<file path="src/rtl/dadda_mac_accum.sv">
// dadda_mac_accum: sums a programmed count of Dadda multiplier products behind valid/ready handshakes.
// Define DADDA_MAC_SATURATE_EN to clamp at the accumulator maximum instead of wrapping.
module dadda_mac_accum #(
   parameter int PROD_WIDTH = 16,
   parameter int ACC_WIDTH  = 24,
   parameter int LEN_WIDTH  = 8
) (
   input  logic                  clk,
   input  logic                  rst_n,
   input  logic                  start,
   input  logic [LEN_WIDTH-1:0]  len,
   input  logic                  in_valid,
   output logic                  in_ready,
   input  logic [PROD_WIDTH-1:0] prod,
   output logic                  out_valid,
   input  logic                  out_ready,
   output logic [ACC_WIDTH-1:0]  acc_out,
   output logic                  sat,
   output logic                  busy
);
   typedef enum logic [1:0] {IDLE, ACCUM, DONE} state_t;
   state_t state, next_state;
   logic [LEN_WIDTH-1:0] rem;
   logic [ACC_WIDTH-1:0] acc_next;
   logic accept, take;
   assign accept = state == IDLE && start;
   assign take = in_valid && in_ready;

   always_ff @(posedge clk or negedge rst_n)
      if (!rst_n) state <= IDLE;
      else state <= next_state;

   always_comb begin
      next_state = state;
      case (state)
         IDLE:    if (start) next_state = len == '0 ? DONE : ACCUM;
         ACCUM:   if (take && rem == LEN_WIDTH'(1)) next_state = DONE;
         DONE:    if (out_ready) next_state = IDLE;
         default: next_state = IDLE;
      endcase
   end

   always_comb begin
      in_ready = state == ACCUM;
      out_valid = state == DONE;
      busy = state != IDLE;
   end

   always_ff @(posedge clk or negedge rst_n)
      if (!rst_n) begin
         acc_out <= '0;
         rem <= '0;
      end else if (accept) begin
         acc_out <= '0;
         rem <= len;
      end else if (take) begin
         acc_out <= acc_next;
         rem <= rem - LEN_WIDTH'(1);
      end

`ifdef DADDA_MAC_SATURATE_EN
   // The extra sum bit is the carry; once clamped, any further nonzero product carries again.
   logic [ACC_WIDTH:0] sum;
   assign sum = {1'b0, acc_out} + (ACC_WIDTH+1)'(prod);
   assign acc_next = sum[ACC_WIDTH] ? '1 : sum[ACC_WIDTH-1:0];
   always_ff @(posedge clk or negedge rst_n)
      if (!rst_n) sat <= 1'b0;
      else if (accept) sat <= 1'b0;
      else if (take && sum[ACC_WIDTH]) sat <= 1'b1;
`else
   assign acc_next = acc_out + ACC_WIDTH'(prod);
   assign sat = 1'b0;
`endif
endmodule
</file>
<file path="config.mk">
export PLATFORM = ihp-sg13g2
export DESIGN_NAME = dadda_mac_accum
export DESIGN_NICKNAME = d
export VERILOG_FILES = /design/src/rtl/dadda_mac_accum.sv
export SDC_FILE = /design/constraint.sdc
export NUM_CORES = 1
export LEC_CHECK = 0
export ABC_AREA = 1
export BUFFER_PORTS_ARGS = -buffer_cell sg13g2_buf_4
export CORE_MARGIN = 25
export CORE_UTILIZATION = 35
export CTS_CLUSTER_DIAMETER = 120
export DETAILED_ROUTE_END_ITERATION = 8
export PLACE_DENSITY = 0.63
export SYNTH_ARGS = -nofsm -noshare
export SYNTH_HDL_FRONTEND = slang
export SYNTH_SLANG_ARGS = --single-unit
</file>
<file path="constraint.sdc">
create_clock -name clk -period 2.35 [get_ports clk]
set_input_delay 0.47 -clock clk [delete_from_list [all_inputs] [get_ports clk]]
set_output_delay 0.47 -clock clk [all_outputs]
set_load 0.02 [all_outputs]
</file>
# Yosys cells after proc, flatten, opt, wreduce, memory -nomap -nowiden
# Cells that the tools add are included.
# Widths: inputs -> output; s select.
[word_totals] out_inout_bits=28 elab_cells=28 register_bits=34 input_bits=29
[classes] n_reduce_logical=8 n_eq_ne=6 n_mux=9 addsub=2
[op_table] operator="$mux 24" n=2
[op_table] operator="$add 24x16->24" n=1
[op_table] operator="$mux 8" n=2
[op_table] operator="$eq 8x1->1 const B" n=1
[op_table] operator="$logic_not 8->1" n=1
[op_table] operator="$mux 2" n=4
[op_table] operator="$sub 8x1->8 const B" n=1
[op_table] operator="$pmux 2 s3" n=1
[op_table] operator="$ne 2x1->1 const B" n=2
[op_table] operator="$reduce_bool 2->1" n=2
[op_table] operator="$logic_and 1x1->1" n=3
[op_table] operator="$reduce_and 3->1" n=1
[op_table] operator="$eq 2x1->1 const B" n=1
[op_table] operator="$eq 2x2->1 const B" n=1
[op_table] operator="$logic_not 2->1" n=1
[op_table] operator="$ne 2x2->1 const B" n=1

# Logic depth before layout (Yosys ltp)
# Gate-level depths: netlist (run 1).
[logic_depth] word_depth=5 ltp_mapped=21 mapped_depth_nobuf=21

# Worst setup path after synthesis (run 1)
# Ideal clock, no wire load.
[synth_timing] kind="input port to flip-flop" start="input prod[0]" end="register acc_out[22]" n_path_buf=0 stages=20 setup_slack_ps=442 arrival_time_ps=1790 required_ps=2232 setup_ps=118 path_cell_list="nand2_2 o21ai_1 nand2_2 nand2_2 nand2_2 nand2_2 nand2_2 nand2_2 nand3_1 nand2_2 nand2_2 nand2_2 nand2_2 nand2_2 nand3_1 nand2_2 nand3_1 nor3_2 nand2_1 nor2b_1"
[synth_via] elab_chain_cells=3
[synth_rtl] element="start, declared" line="14" text="input logic [PROD_WIDTH-1:0] prod,"
[synth_rtl] element="$add 24x16->24" line="71" text="assign acc_next = acc_out + ACC_WIDTH'(prod);"
[synth_rtl] element="$mux 24" line="56" text="end else if (take) begin"
[synth_rtl] element="$mux 24" line="53" text="end else if (accept) begin"
[synth_rtl] element="end signal, assigned" line="57" text="acc_out <= acc_next;"
[synth_rtl] element="end, declared" line="17" text="output logic [ACC_WIDTH-1:0] acc_out,"
# Every way passes these cells. The select of a mux whose other input is x is not followed.
# A chain may end at the register's enable or synchronous reset.

# Worst setup path in the final report (run 1)
# Ends and elaborated chain as after synthesis.

==> results.py, run 1 <==
metrics = {
    "worst_setup_path": {
        "cp_common_cell": "nand2_2",
        "cp-end-kind": "flip-flop",
        "r2r-end": "acc_out[22]",
        "reg2reg_slack_ns": 0.51,
        "rr_startpoint": "acc_out[0]",
        "start_kind": "input port",
        "setup.worst_path.start": "prod[0]",
        "cp_max_fo": 3,
        "crit_required_ns": 2.46,
        "path_cells": "buf_4, nand2_2, o21ai_1, nand2_2, nand2_2, nand2_2, nand2_2, nand2_2, nand2_2, nand3_1, nand2_2, nand2_2, nand2_2, nand2_2, nand2_2, nand3_1, nand2_2, nand3_1, nor3_2, nand2_1, nor2b_1",
        "path_delay_family": "simple AND/OR/NAND/NOR gates",
        "slowest_stage": "o21ai_1",
        "worst_path_largest_cell_delay_ns": 0.16,
        "reg2reg_depth": 20,
        "endpoint": "acc_out[22]",
        "path_class": "in2reg",
        "arrival_ns": 2.04,
        "crit_buf_inv": 1,
        "cp.depth": 21,
    },
    "floorplan": {
        "die_h_um": 158,
        "core_um2": 11300,
        "tap_cells": 0,
        "die_x_um": 158,
        "std_cell_rows": 28,
        "dieArea_um2": 24900,
        "io_pins": 57,
        "initial_core_util_pct": 35.8,
    },
    "sta": {
        "fmax_mhz": 518,
        "hold_viol": 0,
        "worst_pin_slew_ns": 0.243,
        "relSlewSlack_pct": 90.3,
        "setup_viol": 0,
        "period_share_pct": 82.1,
        "finClkSkew_ns": 0.00423,
        "drv_fanout": 0,
        "grt_setup_unrepaired": "no",
        "finalSetupTns_ns": 0,
        "post-route-min-period_ns": 1.93,
        "drv_slew": 0,
    },
    "pwr": {
        "combPwrFrac_pct": 41.5,
        "p_int_w": 0.00167,
        "seq_power_share_pct": 47.0,
        "peakVddDrop_v": 0.00523,
        "power_w": 0.00257,
        "power_frac_clock_pct": 11.6,
        "netSwitchingFraction_pct": 34.9,
        "power.switching_w": 0.000896,
        "p_leak_nw": 418,
        "p_per_area_nw_per_um2": 508,
    },
    "cts": {
        "cts_buffers": 9,
        "htree_levels": 3,
        "cts_sinks": 34,
        "postCtsSetupRepairBufs": 0,
        "ctsHoldBuffers": 0,
        "cts_buffer_depth": 2,
        "cts_tree": "built",
        "cts.repair.resized": 0,
        "cts.reportedPaths.clkPinSlew_ns": 0.04,
        "insertion_delay_ns": 0.23,
        "root_buffer": "buf_4",
    },
    "routing": {
        "via_per_inst": 5.50,
        "drc_errors": 0,
        "drt_wl_total_um": 8690,
        "postRouteAntennaNets": 0,
        "first_pass_iters": 4,
        "route.vias.total": 2201,
        "wire_per_inst_um": 21.7,
        "drtIter0Drc": 127,
    },
    "final_layout": {
        "num_antenna_cells": 0,
        "drive_gt1_share_pct": 20.3,
        "syn_to_final_growth_pct": 24.8,
        "layout_common_cells": "buf_4 (64), nand2_1 (60), inv_1 (51), nor2_1 (40), dfrbpq_1 (34)",
        "fillers": 717,
        "final_area_um2": 5060,
        "final_common_cell": "buf_4",
        "nets": 425,
    },
    "global_routing": {
        "grt_pass1_vias": 2266,
        "grt_max_degree": 9,
        "antenna_found_initial": 0,
        "grt_pass1_wl_um": 13700,
        "overflow": 0,
        "track_usage_pct": 4.99,
    },
    "placed_design": {
        "dpl.hpwl_um": 7100,
        "portBuffers": 55,
        "place_congestion": 0.510,
        "placed_area_um2": 4900,
    },
    "synthesis": {
        "postSynthCellCount": 324,
        "synth_seq_cells": 34,
        "syn_area_um2": 4060,
        "synth_comb_area_leader": "simple AND/OR/NAND/NOR gates",
        "synthMuxAreaShare_pct": 0,
        "ys_warn_count": 1,
        "synth-xor-area-share_pct": 2.51,
        "synth-seq-area-share_pct": 41.1,
        "syn_nets": 353,
        "syn_avg_cell_area_um2": 12.5,
        "ys_types": 23,
        "yosys.area_share.simple_pct": 35.2,
        "synth_compound_area_share_pct": 14.0,
    },
    "job": {
        "drv_cap": 0,
    },
    "min_path": {
        "min_path_type": "reg2reg",
        "hold_start": "acc_out[0]",
    },
    "run_status": {
        "status": "complete, no violations",
    },
}
-- cells in the mapped netlist --
cell type   n  area, um^2
a22oi_1     6        65.1
nand2b_2    1        14.5
o21ai_1    32         290
nand3b_1    1        12.7
a21oi_1    19         172
tielo       1        7.26
nand3_1    23         209
nand2_1    60         435
dfrbpq_1   34        1670
nor3_2      2        32.7
nand2b_1    6        54.4
xnor2_1     4        58.1
nor2_1     40         290
buf_1       6        43.5
nor4_1      3        32.7
a21o_1      3        38.1
xor2_1      3        43.5
inv_1      45         245
and2_1      3        27.2
nand2_2    14         152
nor2b_1     9        81.6
nand4_1     1        10.9
nor3_1      8        72.6
-- worst reg2reg max path, stage by stage (launching register included) --
cell and delay, ns:
dfrbpq_1 0.20, nand2_2 0.08, o21ai_1 0.16, nand2_2 0.08
nand2_2 0.05, nand2_2 0.05, nand2_2 0.05, nand2_2 0.07
nand2_2 0.05, nand3_1 0.10, nand2_2 0.06, nand2_2 0.06
nand2_2 0.04, nand2_2 0.05, nand2_2 0.04, nand3_1 0.11
nand2_2 0.07, nand3_1 0.14, nor3_2 0.12, nand2_1 0.06
nor2b_1 0.08
-- cell type report --
class / instances / area [um^2] / share of cell area (%)
timing repair buffer: 67 / 885 / 17.5
clock inverter: 6 / 32.7 / 0.645
sequential: 34 / 1670 / 32.9
clock buffer: 9 / 131 / 2.58
tie: 1 / 7.26 / 0.143
multi-input combinational: 238 / 2090 / 41.4
inverter: 45 / 245 / 4.84
-- flip-flops by register name, summed over array words and instances, names as in the netlist --
register,cells
acc_out,24
rem,8
state,2
-- power by group through the flow --
| stage | clock (W) | combinational [W] | sequential (W) |
|---|---|---|---|
| floorplan | 0 | 0.000628 | 0.00126 |
| global placement | 0 | 0.00106 | 0.00121 |
| detailed placement | 0 | 0.00107 | 0.00122 |
| CTS | 0.000308 | 0.00108 | 0.00121 |
| global route | 0.000337 | 0.00120 | 0.00123 |
| finish | 0.000298 | 0.00107 | 0.00121 |
-- metal layers --
layer	track usage [%]	vias up	wire length, um
Metal4	0	0	103
Metal5	0	-	0
Metal1	-	1220	-
Metal2	12.0	959	4500
Metal3	8.41	22	4080
-- stage by stage --
step	util (%)	cells	hold WS, ns	worst slack [ns]
CTS	44.7	400	0.316	0.419
global placement	43.2	385	0.296	0.231
finish	44.7	400	0.309	0.420
global route	44.7	400	0.340	0.240
detailed placement	43.2	385	0.306	0.180
floorplan	-	324	0.287	0.442
-- worst min path at each step --
stage                      end  depth (start not counted)
finish              acc_out[0]                          2
global route        acc_out[4]                          2
detailed placement      rem[3]                          2
CTS                     rem[3]                          2
floorplan               rem[3]                          2
global placement    acc_out[0]                          2
-- kinds of logic after synthesis --
group | count (synthesis)
xor+xnor | 7
buf+inv | 51
simple gates | 171
compound gates | 60
other cells | 1
flops | 34
Power figures use the tool's default switching activity.
==> inputs of run 2 (changes only) <==
Settings changed: PLACE_DENSITY 0.63 to 0.65.
Clock period 2.35 ns to 1.6 ns, I/O delays scaled along.
==> run 2 against run 1 <==
Critical path depth up 1. Die area unchanged. The run now ends with setup timing unresolved. Wire length up 16%. Sequential cell count unchanged. Largest power group is now combinational cells. Non-clock buffer count rose by 92.
==> results.py, run 2 (synthesis gave the netlist of run 1 again) <==
metrics = {
    "global_routing": {
        "grt_max_degree": 9,
        "antenna_found_initial": 0,
        "grt_pass1_vias": 2722,
        "overflow": 0,
        "track_usage_pct": 5.87,
        "grt_pass1_wl_um": 16300,
    },
    "cts": {
        "ctsHoldBuffers": 0,
        "cts.reportedPaths.clkPinSlew_ns": 0.04,
        "cts_buffers": 9,
        "insertion_delay_ns": 0.22,
        "cts_buffer_depth": 2,
        "htree_levels": 3,
        "cts_tree": "built",
        "cts_sinks": 34,
        "root_buffer": "buf_4",
    },
    "sta": {
        "post-route-min-period_ns": 1.75,
        "period_share_pct": 109,
        "grt_setup_unrepaired": "yes",
        "finClkSkew_ns": 0.00405,
        "hold_viol": 0,
        "finalSetupTns_ns": -1.11,
        "relSlewSlack_pct": 90.5,
        "worst_slack_ns": -0.149,
        "setup_viol": 12,
        "drv_fanout": 0,
        "drv_slew": 0,
        "worst_pin_slew_ns": 0.237,
        "fmax_mhz": 572,
    },
    "final_layout": {
        "seq_area_um2": 1670,
        "nets": 517,
        "drive_gt1_share_pct": 22.8,
        "final_common_cell": "buf_1",
        "utilization_pct": 51.5,
        "syn_to_final_growth_pct": 43.8,
        "top_regs": "acc_out: 24 flops, rem: 8 flops, state: 2 flops",
        "largest_reg_flops": 24,
        "multi_input_area_um2": 2170,
        "final_area_um2": 5830,
        "fillers": 698,
        "layout_common_cells": "buf_1 (93), buf_4 (64), nand2_1 (52), inv_1 (50), nor2_1 (35)",
        "num_antenna_cells": 0,
        "regMostFlops": "acc_out",
        "stdcell_count": 492,
    },
    "floorplan": {
        "die_h_um": 158,
        "initial_core_util_pct": 35.8,
        "std_cell_rows": 28,
        "core_um2": 11300,
        "dieArea_um2": 24900,
        "die_x_um": 158,
        "io_pins": 57,
        "tap_cells": 0,
    },
    "worst_setup_path": {
        "cp_max_fo": 2,
        "arrival_ns": 1.86,
        "crit_required_ns": 1.71,
        "cp_common_cell": "nand2_2",
        "cp-end-kind": "flip-flop",
        "path_cells": "nand2_2, o21ai_1, nand2_2, nand2_2, nand2_2, nand2_2, nand2_2, nand2_2, buf_1, nand3_1, nand2_2, nand2_2, nand2_2, nand3_1, nand2_2, nand2_2, nand2_2, nand3_1, nand2_1, nand2_1, nand3_1, nand2_1",
        "path_delay_family": "simple AND/OR/NAND/NOR gates",
        "crit_buf_inv": 1,
        "path_class": "reg2reg",
        "slowest_stage": "dfrbpq_1",
        "worst_path_largest_cell_delay_ns": 0.19,
        "start_kind": "flip-flop",
    },
    "pwr": {
        "p_leak_nw": 374,
        "p_per_area_nw_per_um2": 723,
        "power_w": 0.00422,
        "peakVddDrop_v": 0.00720,
    },
    "job": {
        "drv_cap": 0,
    },
    "placed_design": {
        "placed_area_um2": 5250,
        "portBuffers": 55,
        "place_congestion": 0.495,
        "dp.cells": 432,
        "dpl.hpwl_um": 7560,
    },
    "routing": {
        "first_pass_iters": 4,
        "via_per_inst": 5.28,
        "postRouteAntennaNets": 0,
        "wire_per_inst_um": 20.4,
        "drtIter0Drc": 127,
        "drc_errors": 0,
        "drt_wl_total_um": 10000,
        "route.vias.total": 2599,
    },
    "run_status": {
        "violations": "setup timing",
        "status": "finished, violations left",
    },
    "min_path": {
        "min_path_type": "in2async",
    },
}
run 2: cell types whose count changed in the layout (fill, tap and decap cells not counted), sizes merged:
cell  previous run  this run
buf             76       168
run 2: where the power goes:
part / switching, W / internal [W]
Clock: 0.000213 / 0.000217
Combinational: 0.00110 / 0.000914
Sequential: 0.000170 / 0.00160
run 2: timing repair:
item / CTS / global route
hold endpoints to repair: 0 / 0
setup buffers: 51 / 3
setup endpoints to repair: 9 / 18
pin swaps: 2 / 4
gates resized for setup: 6 / 22
run 2: cell type report:
type | count | area share, %
timing repair buffer | 159 | 27.0
tie | 1 | 0.124
clock buffer | 9 | 2.24
clock inverter | 6 | 0.560
multi-input combinational | 238 | 37.3
inverter | 45 | 4.23
sequential | 34 | 28.6
run 2: through the flow:
step           setup slack [ns]  hold slack [ns]
2_1_floorplan            -0.150            0.287
3_3_place_gp             -0.280            0.310
3_5_place_dp             -0.329            0.313
4_1_cts                  -0.112            0.302
5_1_grt                  -0.369            0.273
6_report                 -0.149            0.302
run 2: worst paths after layout:
path	start	endpoint	slack (ns)	depth (start not counted)
hold / removal	rst_n	acc_out[23]	0.30	1
hold reg to reg	rem[3]	rem[3]	0.32	2
max in group asynchronous	rst_n	acc_out[4]	0.93	3
min in group clk	len[2]	rem[2]	0.31	3
setup / recovery	acc_out[0]	acc_out[15]	-0.15	22
setup reg to reg	acc_out[0]	acc_out[15]	-0.15	22
run 2: layer usage:
| layer | wire [um] | vias to the layer above | GRT usage [%] | share of wire, % |
|---|---|---|---|---|
| Metal5 | 0 | - | 0 | 0 |
| Metal4 | 396 | 0 | 0.149 | 3.9 |
| Metal3 | 4360 | 61 | 9.32 | 43 |
| Metal2 | 5280 | 1137 | 14.6 | 53 |
| Metal1 | - | 1401 | - | - |
